--- config.mk ---
export PLATFORM = asap7
export DESIGN_NAME = z80fi_ld_ind_immed_monitor
export DESIGN_NICKNAME = d
export VERILOG_FILES = /design/src/rtl/z80fi_ld_ind_immed_monitor_pkg.sv /design/src/rtl/z80fi_sync_fifo.sv /design/src/rtl/z80fi_ld_ind_immed_monitor.sv
export SDC_FILE = /design/constraint.sdc
export NUM_CORES = 1
export LEC_CHECK = 0
export ABC_AREA = 1
export BUFFER_PORTS_ARGS = -buffer_cell BUFx2_ASAP7_75t_R
export CAP_MARGIN = 20
export CELL_PAD_IN_SITES_DETAIL_PLACEMENT = 0
export CELL_PAD_IN_SITES_GLOBAL_PLACEMENT = 2
export CORE_MARGIN = 1.5
export CORE_UTILIZATION = 38
export CORNER = WC
export DETAILED_ROUTE_END_ITERATION = 10
export PLACE_DENSITY = 0.79
export SLEW_MARGIN = 40
export SYNTH_ARGS = -nofsm -noshare
export SYNTH_HDL_FRONTEND = slang
export SYNTH_HIERARCHICAL = 1
export SYNTH_MINIMUM_KEEP_SIZE = 0
export SYNTH_SLANG_ARGS = --single-unit
--- constraint.sdc ---
# times in ps, capacitances in fF
create_clock -name clk -period 725 [get_ports clk]
set_input_delay 72.5 -clock clk [delete_from_list [all_inputs] [get_ports clk]]
set_output_delay 72.5 -clock clk [all_outputs]
set_load 1 [all_outputs]
--- src/rtl/z80fi_ld_ind_immed_monitor_pkg.sv ---
// z80fi_ld_ind_immed_monitor_pkg: opcode constants and expected-write packing for the LD (ind),n monitor
package z80fi_ld_ind_immed_monitor_pkg;
    localparam logic [7:0] OP_LD_HL_N = 8'h36;
    localparam logic [7:0] PFX_IX     = 8'hDD;
    localparam logic [7:0] PFX_IY     = 8'hFD;

    typedef struct packed {
        logic [15:0] addr;
        logic [7:0]  data;
    } exp_write_t;

    typedef enum logic {T_IDLE, T_WAIT} tmo_state_t;
endpackage

--- src/rtl/z80fi_sync_fifo.sv ---
// z80fi_sync_fifo: synchronous FIFO with wrap-bit pointers and registered count; push and pop may coincide
module z80fi_sync_fifo #(
    parameter int WIDTH = 24,
    parameter int DEPTH = 4,
    localparam int AW = $clog2(DEPTH),
    localparam int CW = AW + 1
) (
    input  logic             clk,
    input  logic             reset_n,
    input  logic             push,
    input  logic             pop,
    input  logic [WIDTH-1:0] wdata,
    output logic [WIDTH-1:0] rdata,
    output logic [CW-1:0]    count,
    output logic             full,
    output logic             empty
);
    logic [WIDTH-1:0] mem [DEPTH];
    logic [AW:0] wptr, rptr;
    logic do_push, do_pop;

    assign empty   = wptr == rptr;
    assign full    = (wptr[AW] != rptr[AW]) && (wptr[AW-1:0] == rptr[AW-1:0]);
    assign do_pop  = pop && !empty;
    // A pop frees the head slot in the same cycle, so a full FIFO still accepts a push alongside it
    assign do_push = push && (!full || do_pop);
    assign rdata   = mem[rptr[AW-1:0]];

    always_ff @(posedge clk) begin
        if (do_push) mem[wptr[AW-1:0]] <= wdata;
    end

    always_ff @(posedge clk) begin
        if (!reset_n) begin
            wptr  <= '0;
            rptr  <= '0;
            count <= '0;
        end else begin
            if (do_push) wptr <= wptr + 1'b1;
            if (do_pop) rptr <= rptr + 1'b1;
            count <= count + CW'(do_push) - CW'(do_pop);
        end
    end
endmodule

--- src/rtl/z80fi_ld_ind_immed_monitor.sv ---
// z80fi_ld_ind_immed_monitor: checks retired LD (HL)/(IX+d)/(IY+d),n against snooped bus writes in order
module z80fi_ld_ind_immed_monitor
    import z80fi_ld_ind_immed_monitor_pkg::*;
#(
    parameter int DEPTH   = 4,
    parameter int TIMEOUT = 16,
    parameter bit EN_IX   = 1'b1,
    parameter bit EN_IY   = 1'b1,
    parameter int CNT_W   = 16,
    localparam int PW = $clog2(DEPTH) + 1,
    localparam int TW = $clog2(TIMEOUT)
) (
    input  logic             clk,
    input  logic             reset_n,
    input  logic             z80fi_valid,
    input  logic [31:0]      z80fi_insn,
    input  logic [2:0]       z80fi_insn_len,
    input  logic [15:0]      hl_rdata,
    input  logic [15:0]      ix_rdata,
    input  logic [15:0]      iy_rdata,
    input  logic             bus_wr_valid,
    input  logic [15:0]      bus_wr_addr,
    input  logic [7:0]       bus_wr_data,
    output logic [PW-1:0]    pending,
    output logic [CNT_W-1:0] match_count,
    output logic             mismatch,
    output logic             err_mismatch,
    output logic             err_timeout,
    output logic             err_spurious,
    output logic             err_overflow
);
    logic is_hl, is_ix, is_iy, hit;
    logic [15:0] base;
    exp_write_t dec, head, seen;
    logic full, empty, bus_pop, drop, pop, push_ok, same;
    tmo_state_t state, state_nxt;
    logic [TW-1:0] tcnt, tcnt_nxt;

    assign is_hl = z80fi_valid && z80fi_insn_len == 3'd2 && z80fi_insn[7:0] == OP_LD_HL_N;
    assign is_ix = EN_IX && z80fi_valid && z80fi_insn_len == 3'd4
                   && z80fi_insn[7:0] == PFX_IX && z80fi_insn[15:8] == OP_LD_HL_N;
    assign is_iy = EN_IY && z80fi_valid && z80fi_insn_len == 3'd4
                   && z80fi_insn[7:0] == PFX_IY && z80fi_insn[15:8] == OP_LD_HL_N;
    assign hit   = is_hl || is_ix || is_iy;
    assign base  = is_ix ? ix_rdata : iy_rdata;
    // 16-bit add wraps naturally, giving the Z80's modulo-64K effective address
    assign dec.addr = is_hl ? hl_rdata : base + {{8{z80fi_insn[23]}}, z80fi_insn[23:16]};
    assign dec.data = is_hl ? z80fi_insn[15:8] : z80fi_insn[31:24];
    assign seen.addr = bus_wr_addr;
    assign seen.data = bus_wr_data;

    assign bus_pop = bus_wr_valid && !empty;
    assign drop    = state == T_WAIT && tcnt == TW'(TIMEOUT - 1) && !bus_pop;
    assign pop     = bus_pop || drop;
    assign push_ok = hit && (!full || pop);
    assign same    = head == seen;

    z80fi_sync_fifo #(.WIDTH($bits(exp_write_t)), .DEPTH(DEPTH)) u_fifo (
        .clk     (clk),
        .reset_n (reset_n),
        .push    (hit),
        .pop     (pop),
        .wdata   (dec),
        .rdata   (head),
        .count   (pending),
        .full    (full),
        .empty   (empty)
    );

    always_ff @(posedge clk) begin
        if (!reset_n) begin
            state <= T_IDLE;
            tcnt  <= '0;
        end else begin
            state <= state_nxt;
            tcnt  <= tcnt_nxt;
        end
    end

    always_comb begin
        state_nxt = state;
        tcnt_nxt  = '0;
        state_nxt = state == T_IDLE ? (push_ok ? T_WAIT : T_IDLE)
                  : (pop && pending == PW'(1) && !push_ok ? T_IDLE : T_WAIT);
        tcnt_nxt  = (state == T_IDLE || pop) ? '0 : tcnt + TW'(1);
    end

    always_ff @(posedge clk) begin
        if (!reset_n) begin
            match_count  <= '0;
            mismatch     <= 1'b0;
            err_mismatch <= 1'b0;
            err_timeout  <= 1'b0;
            err_spurious <= 1'b0;
            err_overflow <= 1'b0;
        end else begin
            mismatch     <= bus_pop && !same;
            if (bus_pop && same && match_count != '1) match_count <= match_count + 1'b1;
            err_mismatch <= err_mismatch | (bus_pop && !same);
            err_timeout  <= err_timeout | drop;
            err_spurious <= err_spurious | (bus_wr_valid && empty);
            err_overflow <= err_overflow | (hit && full && !pop);
        end
    end
endmodule

**Word level (Yosys, flattened, before mapping)**

Memory sizes are Yosys's and may differ from the RTL's. A register that Yosys moved wholly into a read port is not among the register bits.
Index checks and enable logic that the tools add are counted.

- Add/sub/neg operators: 7
- Equality and inequality tests: 13
- Multiplexer cells: 10
- Bitwise logic cells: 6
- Reductions and logical operators: 35

Operators with widths:

| operator | number |
|---|---|
| $mux 16 | 2 |
| $eq 24x24->1 | 1 |
| $logic_and 1x1->1 | 22 |
| $add 16x1->16 const B | 1 |
| $add 16x16->16 | 1 |
| $eq 8x6->1 const B | 2 |
| $eq 8x8->1 const B | 2 |
| $ne 16x16->1 const B | 1 |
| $mux 8 | 1 |
| $add 3x1->3 const B | 2 |
| $logic_not 1->1 | 6 |
| $logic_or 1x1->1 | 6 |
| $mux 1 | 5 |
| $add 4x1->4 const B | 1 |
| $eq 4x4->1 const B | 1 |
| $mux 2 | 2 |
| $or 1x1->1 | 4 |
| $add 3x1->3 | 1 |
| $eq 3x1->1 const B | 1 |
| $eq 3x2->1 const B | 1 |
| $eq 3x3->1 | 1 |
| $eq 3x3->1 const B | 1 |
| $sub 3x1->3 | 1 |
| $eq 2x2->1 | 1 |
| 3 further kinds | 4 |

- Bits in registers: 35
- Bits in writable memories: 96
- Logic and storage cells: 83
- Memories kept: 1

Memory list:

| name | depth | width | read ports | clocked after memory_dff | write ports | line | source |
|---|---|---|---|---|---|---|---|
| u_fifo.mem | 4 | 24 | 1 | 1 | 1 | z80fi_sync_fifo.sv:18 | `logic [WIDTH-1:0] mem [DEPTH];` |

**Longest topological paths before layout**

Gate-level depths: netlist of the first run.

- Depth in word-level cells: 12
- Mapped depth: 18
- Mapped depth without buffers: 17

**Modules after synthesis**

The synthesis of the first run kept the hierarchy.

By module, submodules not included:

| module | times used | cells each | area each (um^2) | sequential area each (um^2) |
|---|---|---|---|---|
| z80fi_ld_ind_immed_monitor | 1 | 644 | 71.734 | 7.582 |
| z80fi_sync_fifo | 1 | 518 | 69.780 | 31.201 |

**Worst setup path after synthesis of the first run**

OpenSTA, ideal clock, no wires.

- Path type: register to register
- Start point: register u_fifo.wptr[2]
- End point: register u_fifo.count[2]
- Arrival time: 615.2 ps
- Required time: 696.6 ps
- Path slack: 81.4 ps
- Cell stages (with the launch flop): 15
- Path buffers: 0
- Clock period less this slack: 643.6 ps
- Path through: DFFHQNx1 XNOR2x2 AND3x1 NOR2x1 NOR2x1 INVx1 INVx1 AOI21x1 NAND2x1 INVx1 OA21x2 FAx1 XOR2x2 AOI21x1 OA21x2

- Word-level cells in the longest chain between the ends: 11

Ends and longest elaborated chain:

| what | line | source |
|---|---|---|
| start, declared | z80fi_sync_fifo.sv:19 | `logic [AW:0] wptr, rptr;` |
| start signal, assigned | z80fi_sync_fifo.sv:39 | `if (do_push) wptr <= wptr + 1'b1;` |
| $eq 3x3->1 (*) | z80fi_sync_fifo.sv:22 | `assign empty = wptr == rptr;` |
| via empty | z80fi_ld_ind_immed_monitor.sv:35 | `logic full, empty, bus_pop, drop, pop, push_ok, same;` |
| $logic_not 1->1 (*) | z80fi_ld_ind_immed_monitor.sv:52 | `assign bus_pop = bus_wr_valid && !empty;` |
| $logic_and 1x1->1 (*) | z80fi_ld_ind_immed_monitor.sv:52 |  |
| $logic_not 1->1 | z80fi_ld_ind_immed_monitor.sv:53 | `assign drop = state == T_WAIT && tcnt == TW'(TIMEOUT - 1) && !bus_pop;` |
| $logic_and 1x1->1 | z80fi_ld_ind_immed_monitor.sv:53 |  |
| $logic_or 1x1->1 (*) | z80fi_ld_ind_immed_monitor.sv:54 | `assign pop = bus_pop \|\| drop;` |
| via pop | z80fi_ld_ind_immed_monitor.sv:35 |  |
| $logic_and 1x1->1 (*) | z80fi_sync_fifo.sv:24 | `assign do_pop = pop && !empty;` |
| $logic_or 1x1->1 | z80fi_sync_fifo.sv:26 | `assign do_push = push && (!full \|\| do_pop);` |
| $logic_and 1x1->1 | z80fi_sync_fifo.sv:26 |  |
| $add 3x1->3 | z80fi_sync_fifo.sv:41 | `count <= count + CW'(do_push) - CW'(do_pop);` |
| $sub 3x1->3 (*) | z80fi_sync_fifo.sv:41 |  |
| end signal, assigned | z80fi_sync_fifo.sv:41 |  |
| end, declared | z80fi_sync_fifo.sv:14 | `output logic [CW-1:0] count,` |

Mark *: on every way through the listed nets, which the timed path passes. The rest lies on a longest branch.
A chain may end at the register's enable or synchronous reset.

==> impl_metrics.csv, run 1 <==
group,metric,value,unit
cells_and_area,fin_nets,1412,
logic_synthesis,synth-simple-area-share,31.1,%
critical_path,timing.reg2reg.worst_path_depth,13,
logic_synthesis,synth_seq_cells,133,
cells_and_area,area_growth_syn_to_layout,11.2,%
place,dp.final_hpwl,2530,µm
global_route,groute.usage.overall,7.64,%
cts,cts_post_setup_buffers_inserted,0,
cts,cts_hold_buffers,0,
cts,cts_root_buf,"BUFx4_ASAP7_75t_R",
routing,route.final.wire_length,3130,µm
timing,clock.fmax,1.43,GHz
cells_and_area,antennaDiodeCount,0,
routing,vias_per_cell,6.69,
critical_path,crit_path_start_kind,"register",
cells_and_area,share_of_layout_cells_above_drive_strength_1,34.5,%
hold_path,whs_path_depth,3,
critical_path,rrSetupSlack,26,ps
global_route,vias_in_the_first_global_route,9234,
cells_and_area,most-common-layout-cells,"193 x NAND2x1_ASAP7_75t_R, 155 x BUFx2_ASAP7_75t_R, 132 x DFFHQNx1_ASAP7_75t_R",
cts,clock_sinks,133,
logic_synthesis,yosys_warnings,33,
global_route,grt_start_max_net_pins,49,
place,placedCellCount,1422,
timing,max_slew_margin,46.0,%
place,portBuffers,134,
timing,clock_skew,8.44,ps
floorplan,design.portCount,135,
logic_synthesis,post_synth_num_cell_types,39,
timing,timing.final.crit_share,96.4,%
run,cap_violations,0,
hold_path,worst_hold_path_type,"input port to register",
timing,tightestPinTransition,173,ps
place,routabilityCongestion,0.553,
logic_synthesis,synthXorXnorAreaFrac,5.11,%
hold_path,min_to,"err_spurious",
logic_synthesis,synthCells,1162,
critical_path,critical_path.endpoint_type,"register",
place,dpl_worst_slack,-7.24,ps
logic_synthesis,synth_nets,1275,
cells_and_area,mostFrequentLayoutCell,"NAND2x1_ASAP7_75t_R",
floorplan,floorplan.die.height,22.3,µm
timing,layout_min_cycle_time,699,ps
power_and_ir_drop,power_density,2480,nW/µm²
global_route,grt_pass1_wl,4900,µm
floorplan,initial_core_utilization,38.3,%
power_and_ir_drop,leakage,2000,nW
timing,finalHoldViolations,0,
floorplan,std_cell_rows,71,
timing,postLayoutSetupSlackWorst,26.4,ps
routing,drt_first_pass_iters,4,
routing,drc,0,
floorplan,die-width,22.3,µm
critical_path,worst_ep_required_time,839,ps
timing,final_max_slew_viol_count,0,
floorplan,fp.dieArea,497,µm²
cells_and_area,stdcell_count,1451,
critical_path,critPathKind,"register to register",
hold_path,startpoint_of_the_most_critical_hold_path,"bus_wr_valid",
critical_path,critical-path-slowest-cell,"DFFHQNx2_ASAP7_75t_R",
routing,wl_per_cell,2.16,µm
logic_synthesis,synth-compound-area-share,27.4,%
floorplan,core_area,370,µm²
cts,clock_tree_from_tritoncts,"done",
cts,numCtsBuffers,17,
critical_path,arrival,813,ps
routing,dr_total_vias,9700,
critical_path,timing.rr.end,"match_count[12]",
cts,cts-resized-gates,0,
logic_synthesis,synth.cell_area,142,µm²
logic_synthesis,synth_adder_area_share,0.288,%
power_and_ir_drop,vdd.ir_drop.worst,1.35,mV
cts,cts-htree-levels,4,
routing,detailedRoute.firstIterationViolations,115,
critical_path,critical_path_peak_fanout,17,
routing,detail-route-antenna-nets,0,
global_route,globalRoute.totalOverflow,0,
critical_path,cp_cell_sequence,"BUFx2 > AO21x1 > AO21x1 > NAND2x1 > XNOR2x2 > AND4x1 > AND5x1 > AND2x2 > NAND2x1 > NOR2x2 > BUFx2 > NOR2x1 > OA21x2",
logic_synthesis,synth.avg_cell_area,0.122,µm²
critical_path,critPathMaxStageDelay,103,ps
logic_synthesis,synth_comb_area_leader,"simple AND/OR/NAND/NOR gates",
cts,clk_path_buf_depth,2,
logic_synthesis,ys_seq_area_share,27.4,%
run_status,outcome,"complete, no violations",
timing,rsz_0062_raised_after_global_routing,"no",
cts,worstSkewPairLatency,123,ps
timing,setup_viol,0,
cts,cts.clk_slew.worst_paths,21,ps
routing by layer:
metal  vias up  routed length, µm  GRT usage, %
M1        4053                  -             -
M2        5247               1350          17.8
M3         321               1490          15.1
M4          79                176          2.17
M5           0                107          2.04
M6           0                  0             0
M7           -                  0             0
kinds of logic after synthesis:
family | Yosys count
AND/OR/NAND/NOR | 422
AO/OA/AOI/OAI | 375
buffers and inverters | 185
flip-flops | 133
XOR/XNOR | 45
adder cells (fa/ha/maj) | 2
worst max path at each step:
| stage | endpoint | slack [ps] | cells past startpoint | startpoint |
|---|---|---|---|---|
| finish | match_count[12] | 26 | 13 | register |
| global route | match_count[2] | 1 | 13 | register |
| CTS | match_count[12] | 22 | 13 | register |
| detailed placement | u_fifo/mem[3][21] | -7 | 17 | z80fi_insn[5] |
| global placement | u_fifo/mem[3][21] | -5 | 17 | z80fi_insn[5] |
| floorplan | u_fifo/count[2] | 81 | 14 | u_fifo/wptr[2] |
per-stage QoR:
step           setup TNS, ps  total power, mW  area, µm²  util, %  hold WS [ps]
2_1_floorplan              0            0.225        142        -          75.6
5_1_grt                    0            0.403        157     42.6          1.54
3_3_place_gp           -30.9            0.242        153     41.3          78.5
6_report                   0            0.391        157     42.6          8.92
3_5_place_dp           -33.9            0.242        153     41.4          78.4
4_1_cts                    0            0.394        157     42.6          6.40
critical path, delay by kind of cell, from the launching register on:
kind                   cells  cell delay [ps]
AND/OR/NAND/NOR            7              295
flip-flops                 1              103
AO/OA/AOI/OAI              3              121
XOR/XNOR                   1               36
buffers and inverters      2              128
layout make-up:
type                       instances  area [µm²]
clock inverter                     3       0.219
clock buffer                      26        4.29
inverter                         124        5.61
multi-input combinational        844        90.3
sequential                       133        38.8
tap                              142        4.14
timing repair buffer             179        14.0
fill                            1949         212
where the power goes:
part | switching (mW) | internal [mW]
clock | 0.0629 | 0.0921
combinational | 0.0359 | 0.0261
sequential | 0.000200 | 0.172
Yosys cell counts (all sizes together):
| cell type | number | area (µm²) |
|---|---|---|
| AND2 | 36 | 3.15 |
| AND3 | 17 | 1.62 |
| AND4 | 4 | 0.408 |
| AND5 | 2 | 0.233 |
| AO21 | 126 | 11.0 |
| AO32 | 1 | 0.117 |
| AOI21 | 73 | 8.51 |
| AOI211 | 4 | 0.700 |
| BUF | 61 | 6.84 |
| DFFHQN | 133 | 38.8 |
| FA | 2 | 0.408 |
| INV | 124 | 5.58 |
| NAND2 | 211 | 19.5 |
| NAND3 | 31 | 5.23 |
| NOR2 | 89 | 8.78 |
| NOR3 | 24 | 4.24 |
| OA21 | 109 | 11.1 |
| OAI21 | 62 | 7.23 |
| OR2 | 1 | 0.0875 |
| OR3 | 3 | 0.262 |
| OR4 | 3 | 0.306 |
| OR5 | 1 | 0.117 |
| XNOR2 | 24 | 3.85 |
| XOR2 | 21 | 3.38 |
sequential cells by signal, summed over array words and instances (netlist names), named ones only:
register / cells
match_count: 16
state: 1
err_mismatch: 1
u_fifo/rptr: 3
u_fifo/mem: 96
u_fifo/wptr: 3
err_timeout: 1
err_overflow: 1
tcnt: 4
mismatch: 1
u_fifo/count: 3
err_spurious: 1
(Power assumes the default switching activity.)
==> run 2: changes to the inputs <==
Settings changed: CORE_ASPECT_RATIO from default to 0.8, CORE_MARGIN 1.5 to default.
==> run 2 against run 1 <==
Against the previous run: via count down 0.40%; combinational power is essentially flat; utilization rose by 1.0 points; non-clock buffer count down 8; total power grew 25%; global-route usage increased by 0.70 points; hold slack better by 11 ps; first-iteration DRC count did not move; wire length fell by 2.1%; sequential share of layout area is 0.39 points lower; sequential power is essentially flat; clock power is 62% higher; critical path type unchanged; critical endpoint is now match_count[6]; largest cell class unchanged.
==> impl_metrics.csv, run 2 (same netlist as run 1, synthesis figures left out) <==
group,metric,value,unit
run_status,outcome,"complete, no violations",
critical_path,critical_path.endpoint,"match_count[6]",
floorplan,fp.dieArea,454,µm²
cells_and_area,share_of_layout_cells_above_drive_strength_1,34.2,%
critical_path,crit_path_start_kind,"register",
routing,drt_first_pass_iters,3,
power_and_ir_drop,leakage,2070,nW
cts,cts_hold_buffers,0,
timing,max_slew_margin,45.6,%
cells_and_area,area_growth_syn_to_layout,13.0,%
routing,route.final.wire_length,3060,µm
critical_path,critical_path_cell_count,14,
timing,final_max_slew_viol_count,0,
routing,vias_per_cell,6.76,
place,dpl_worst_slack,38.9,ps
global_route,globalRoute.totalOverflow,0,
critical_path,critPathKind,"register to register",
routing,drc,0,
floorplan,floorplan.die.height,19.3,µm
cts,numCtsBuffers,17,
floorplan,std_cell_rows,63,
cells_and_area,mostFrequentLayoutCell,"NAND2x1_ASAP7_75t_R",
hold_path,worst_hold_path_type,"input port to register",
routing,post_route_m2_wirelength,1390,µm
critical_path,critical_path.top_delay_family,"simple AND/OR/NAND/NOR gates",
timing,timing.final.crit_share,93.8,%
cells_and_area,fin_nets,1404,
floorplan,initial_core_utilization,38.6,%
routing,routed-wl-m3,1420,µm
cells_and_area,filler_cell_count,1976,
critical_path,rrSetupSlack,45,ps
critical_path,worst_ep_required_time,803,ps
global_route,grt_start_max_net_pins,49,
global_route,groute.usage.overall,8.35,%
routing,dr_total_vias,9661,
place,routabilityCongestion,0.553,
cells_and_area,largest_reg_flops,96,
critical_path,critical_path.endpoint_type,"register",
critical_path,timing.rr.end,"match_count[6]",
cts,cts.clk_slew.worst_paths,18,ps
cts,worstSkewPairLatency,113,ps
floorplan,die-width,23.6,µm
global_route,grt.m4_usage,1.85,%
global_route,vias_in_the_first_global_route,9266,
cells_and_area,antennaDiodeCount,0,
global_route,groute.layer.m2.usage,20.6,%
critical_path,cp_cell_sequence,"INVx2 > BUFx6f > AO21x1 > AO21x1 > NAND2x1 > XNOR2x2 > AND4x1 > AND5x1 > AND2x2 > NAND2x1 > NOR2x2 > BUFx3 > AOI21x1 > AOI211x1",
timing,clock_skew,10.2,ps
cts,cts_root_buf,"BUFx8_ASAP7_75t_R",
timing,setup_viol,0,
cts,cts-htree-levels,4,
hold_path,startpoint_of_the_most_critical_hold_path,"bus_wr_valid",
global_route,m3_demand_to_capacity_share_in_global_routing,16.1,%
critical_path,critical_path_peak_fanout,18,
timing,clock.fmax,1.47,GHz
cts,clock_sinks,133,
cts,cts-resized-gates,0,
cells_and_area,most-common-layout-cells,"193 x NAND2x1_ASAP7_75t_R, 147 x BUFx2_ASAP7_75t_R, 132 x DFFHQNx1_ASAP7_75t_R",
critical_path,timing.reg2reg.worst_path_depth,14,
timing,rsz_0062_raised_after_global_routing,"no",
critical_path,critPathMaxStageDelay,98,ps
routing,wl_per_cell,2.14,µm
floorplan,core_area,366,µm²
critical_path,critical-path-slowest-cell,"DFFHQNx2_ASAP7_75t_R",
run,cap_violations,0,
power_and_ir_drop,vdd.ir_drop.worst,1.94,mV
power_and_ir_drop,p_total,0.487,mW
timing,layout_min_cycle_time,680,ps
power_and_ir_drop,power_density,3050,nW/µm²
cts,clock_tree_from_tritoncts,"done",
critical_path,arrival,758,ps
global_route,grt_pass1_wl,4820,µm
timing,postLayoutSetupSlackWorst,45.2,ps
cts,clk_path_buf_depth,2,
routing,wl_m4,152,µm
timing,hold_ws,20.1,ps
place,portBuffers,134,
cts,cts_post_setup_buffers_inserted,0,
timing,tightestPinTransition,174,ps
timing,setup_total_negative_slack,0,ps
routing,detail-route-antenna-nets,0,
cells_and_area,multi_input_comb_area,90.3,µm²
timing,finalHoldViolations,0,
global_route,grt_busiest_layer,"M2",
floorplan,design.portCount,135,
routing,detailedRoute.firstIterationViolations,115,
place,dp.final_hpwl,2390,µm
cells_and_area,sequential_cell_area,38.8,µm²
critical_path,crit_buf_inv,3,
[run 2: changes by cell type in the layout (fill, tap and decap cells not counted)]
| cell | previous run | this run |
|---|---|---|
| BUFx10_ASAP7_75t_R | 16 | 1 |
| BUFx16f_ASAP7_75t_R | 0 | 16 |
| BUFx2_ASAP7_75t_R | 155 | 147 |
| BUFx24_ASAP7_75t_R | 0 | 3 |
| BUFx3_ASAP7_75t_R | 15 | 12 |
| BUFx4_ASAP7_75t_R | 1 | 0 |
| BUFx4f_ASAP7_75t_R | 6 | 0 |
| BUFx5_ASAP7_75t_R | 6 | 1 |
| BUFx6f_ASAP7_75t_R | 6 | 11 |
| BUFx8_ASAP7_75t_R | 0 | 1 |
| CKINVDCx5p33_ASAP7_75t_R | 0 | 1 |
| INVx3_ASAP7_75t_R | 3 | 4 |
| INVx5_ASAP7_75t_R | 1 | 3 |
| INVx6_ASAP7_75t_R | 0 | 3 |
[run 2: how the worst min path moves through the flow]
stage	end	slack, ps	cells after the start
global placement	match_count[14]	78	1
CTS	err_spurious	19	3
detailed placement	match_count[14]	79	1
floorplan	match_count[14]	76	1
global route	err_spurious	18	3
finish	err_spurious	20	3
[run 2: layout make-up]
cell class	instances	share of cell area, %
multi-input combinational	844	56.5
sequential	133	24.3
timing repair buffer	171	8.44
clock buffer	21	4.27
inverter	124	3.51
tap	126	2.30
clock inverter	10	0.730
[run 2: worst register-to-register path: stages, from the launching register on]
cell and delay, ps:
DFFHQNx2_ASAP7_75t_R 98, INVx2_ASAP7_75t_R 44, BUFx6f_ASAP7_75t_R 50, AO21x1_ASAP7_75t_R 36, AO21x1_ASAP7_75t_R 26, NAND2x1_ASAP7_75t_R 15, XNOR2x2_ASAP7_75t_R 43, AND4x1_ASAP7_75t_R 47
AND5x1_ASAP7_75t_R 65, AND2x2_ASAP7_75t_R 43, NAND2x1_ASAP7_75t_R 26, NOR2x2_ASAP7_75t_R 58, BUFx3_ASAP7_75t_R 54, AOI21x1_ASAP7_75t_R 17, AOI211x1_ASAP7_75t_R 23
[run 2: through the flow]
step	cells	area [µm²]	util [%]
CTS	1429	160	43.6
detailed placement	1398	152	41.4
floorplan	1162	142	-
global placement	1396	152	41.4
global route	1429	160	43.6
finish	1429	160	43.6
[run 2: layer usage]
metal | part of all wire (%) | vias to the layer above
M4 | 5.0 | 105
M7 | 0 | -
M5 | 3.4 | 2
M3 | 46 | 344
M1 | - | 4037
M6 | 0 | 0
M2 | 45 | 5173
[run 2: power breakdown]
part	internal, mW	switching [mW]
logic	0.0261	0.0359
registers	0.172	0.000200
clock network	0.166	0.0841
total	0.365	0.120
==> run 3: changes to the inputs <==
Settings changed: PLACE_DENSITY 0.79 to 0.8, SYNTH_HIERARCHICAL 1 to default, SYNTH_MINIMUM_KEEP_SIZE 0 to default, TNS_END_PERCENT from default to 30.
==> run 3 against run 2 <==
Against the previous run: combinational power increased by 9.0%; wire length increased by 8.7%; hold slack got worse by 1.7 ps; final area increased by 2.3%; clock power decreased by 10%; maximum frequency increased by 5.8%; largest power group unchanged; critical endpoint is now match_count[9].
==> impl_metrics.csv, run 3 <==
group,metric,value,unit
critical_path,critical-path-slowest-cell,"DFFHQNx2_ASAP7_75t_R",
floorplan,core_area,377,µm²
cts,cts_post_setup_buffers_inserted,0,
logic_synthesis,synth.avg_cell_area,0.118,µm²
place,dpl_worst_slack,38.8,ps
critical_path,critical_path.endpoint_type,"register",
logic_synthesis,synth-compound-area-share,27.5,%
floorplan,std_cell_rows,64,
timing,finalHoldViolations,0,
place,dp.final_hpwl,2680,µm
timing,postLayoutSetupSlackWorst,82.5,ps
cells_and_area,area_growth_syn_to_layout,12.3,%
logic_synthesis,post_synth_num_cell_types,34,
cts,cts-htree-levels,4,
logic_synthesis,yosys_warnings,1,
routing,detail-route-antenna-nets,0,
logic_synthesis,synth_top_cell_area_share,26.6,%
hold_path,worst_hold_path_type,"input port to register",
run,cap_violations,0,
hold_path,whs_path_depth,3,
cells_and_area,share_of_layout_cells_above_drive_strength_1,28.9,%
cts,clock_tree_from_tritoncts,"done",
critical_path,critical_path.top_delay_family,"simple AND/OR/NAND/NOR gates",
power_and_ir_drop,vdd.ir_drop.worst,2.02,mV
cells_and_area,fin_nets,1474,
logic_synthesis,synth_most_common_cell,"AO21x1_ASAP7_75t_R",
logic_synthesis,synth_seq_cells,133,
cells_and_area,largest_reg_flops,96,
logic_synthesis,synth_top_cells_by_count,"184 x AO21x1_ASAP7_75t_R, 136 x INVx1_ASAP7_75t_R, 133 x DFFHQNx1_ASAP7_75t_R",
routing,wl_per_cell,2.22,µm
place,portBuffers,134,
global_route,grt_start_max_net_pins,32,
timing,layout_min_cycle_time,642,ps
floorplan,fp.dieArea,466,µm²
timing,timing.final.crit_share,88.6,%
cells_and_area,antennaDiodeCount,0,
logic_synthesis,synthFlopType,"DFFHQNx1_ASAP7_75t_R",
place,routabilityCongestion,0.558,
floorplan,initial_core_utilization,38.6,%
global_route,groute.usage.overall,8.74,%
place,placed_cell_area,157,µm²
logic_synthesis,ys_seq_area_share,26.6,%
cells_and_area,finalInstanceArea,164,µm²
logic_synthesis,synth.cell_area,146,µm²
cts,clock_sinks,133,
cts,cts-resized-gates,0,
critical_path,cp_cell_sequence,"BUFx2 > AO21x1 > AO21x1 > NAND2x1 > XNOR2x2 > AND4x1 > AND2x2 > AND3x2 > NAND2x2 > BUFx2 > OA21x2 > NOR2x1",
critical_path,critical_path_peak_fanout,29,
routing,detailedRoute.firstIterationViolations,202,
cts,worstSkewPairLatency,112,ps
logic_synthesis,yosys.area.top_type,"DFFHQNx1_ASAP7_75t_R",
cts,clk_path_buf_depth,2,
routing,drc,0,
routing,vias_per_cell,6.88,
logic_synthesis,synth_comb_area_leader,"simple AND/OR/NAND/NOR gates",
timing,rsz_0062_raised_after_global_routing,"no",
routing,dr_total_vias,10325,
logic_synthesis,synth_adder_area_share,0.280,%
critical_path,timing.reg2reg.worst_path_depth,12,
floorplan,die-width,23.9,µm
run_status,outcome,"complete, no violations",
routing,drt_first_pass_iters,4,
timing,setup_total_negative_slack,0,ps
critical_path,critical_path_cell_count,12,
cts,cts_hold_buffers,0,
critical_path,critPathKind,"register to register",
logic_synthesis,async_reset_ff_share,0,%
timing,tightestPinTransition,173,ps
global_route,grt_pass1_wl,5190,µm
logic_synthesis,synthXorXnorAreaFrac,5.18,%
power_and_ir_drop,power_density,2870,nW/µm²
cells_and_area,most-common-layout-cells,"184 x AO21x1_ASAP7_75t_R, 162 x BUFx2_ASAP7_75t_R, 134 x INVx1_ASAP7_75t_R",
logic_synthesis,synth_nets,1345,
cts,numCtsBuffers,17,
logic_synthesis,synth-simple-area-share,32.0,%
timing,max_slew_margin,46.0,%
routing,route.final.wire_length,3330,µm
timing,final_max_slew_viol_count,0,
critical_path,arrival,729,ps
cts,cts_root_buf,"BUFx8_ASAP7_75t_R",
timing,clock_skew,9.14,ps
critical_path,critPathMaxStageDelay,98,ps
cells_and_area,mostFrequentLayoutCell,"AO21x1_ASAP7_75t_R",
global_route,vias_in_the_first_global_route,9860,
critical_path,worst_ep_required_time,811,ps
timing,setup_viol,0,
logic_synthesis,synthCells,1232,
power_and_ir_drop,leakage,2030,nW
timing,clock.fmax,1.56,GHz
cells_and_area,filler_cell_count,1970,
logic_synthesis,synth.area.top_cells,"DFFHQNx1_ASAP7_75t_R 27%, AO21x1_ASAP7_75t_R 11%, AOI21x1_ASAP7_75t_R 9.9%",
critical_path,crit_buf_inv,2,
floorplan,floorplan.die.height,19.5,µm
cts,cts.clk_slew.worst_paths,17,ps
critical_path,crit_path_start_kind,"register",
floorplan,design.portCount,135,
global_route,globalRoute.totalOverflow,0,
==> run 3: changes by cell type after synthesis, sizes merged, moves of 7 or more <==
| cell | before | now |
|---|---|---|
| NAND2 | 211 | 111 |
| OA21 | 109 | 14 |
| AO21 | 126 | 184 |
| AND2 | 36 | 90 |
| AOI21 | 73 | 124 |
| NOR2 | 89 | 136 |
| INV | 124 | 147 |
| AND4 | 4 | 23 |
| AND3 | 17 | 24 |
==> run 3: worst paths after layout <==
check | startpoint | endpoint | slack (ps)
worst max-delay path | register | match_count[9] | 83
worst min register to register | match_count[3] | match_count[3] | 81
worst max register to register | register | match_count[9] | 83
worst min-delay path | reset_n | match_count[3] | 18
==> run 3: cell type report <==
class,instances,area (µm²),share of cell area [%]
timing repair buffer,169,12.8,7.80
multi-input combinational,893,94.6,57.8
sequential,133,38.8,23.7
clock buffer,29,6.90,4.22
tap,128,3.73,2.28
clock inverter,1,0.0729,0.0446
inverter,147,6.66,4.08
==> run 3: kinds of logic (layout without fill, tap and decap cells) <==
kind of cell	count (synthesis)	in the layout
AOI/OAI and AO/OA	391	391
adders and majority gates	2	2
DFF	133	133
buffers and inverters	206	346
and+or+nand+nor	453	453
xor gates and xnor gates	47	47
==> run 3: through the flow <==
stage	hold WS, ps	util [%]	std cells	power [mW]
2_1_floorplan	75.6	-	1232	0.229
3_3_place_gp	77.5	41.5	1470	0.247
3_5_place_dp	79.1	41.5	1470	0.248
4_1_cts	16.9	43.4	1500	0.472
5_1_grt	17.5	43.4	1500	0.481
6_report	18.4	43.4	1500	0.469
==> run 3: power breakdown <==
group	switching [mW]	internal (mW)
clock	0.0727	0.154
sequential	0.000255	0.173
combinational	0.0405	0.0273
==> run 3: routing by layer <==
layer	wire length (µm)	share of wire, %	global-route usage (%)
M4	191	5.7	1.80
M5	118	3.5	2.46
M2	1520	46	22.0
M7	0	0	0
M6	0	0	0
M3	1500	45	16.4
==> run 3: tightest hold or removal path, cell delays in order <==
cell and delay, ps:
BUFx2_ASAP7_75t_R 44, OAI21x1_ASAP7_75t_R 18, AOI21x1_ASAP7_75t_R 14
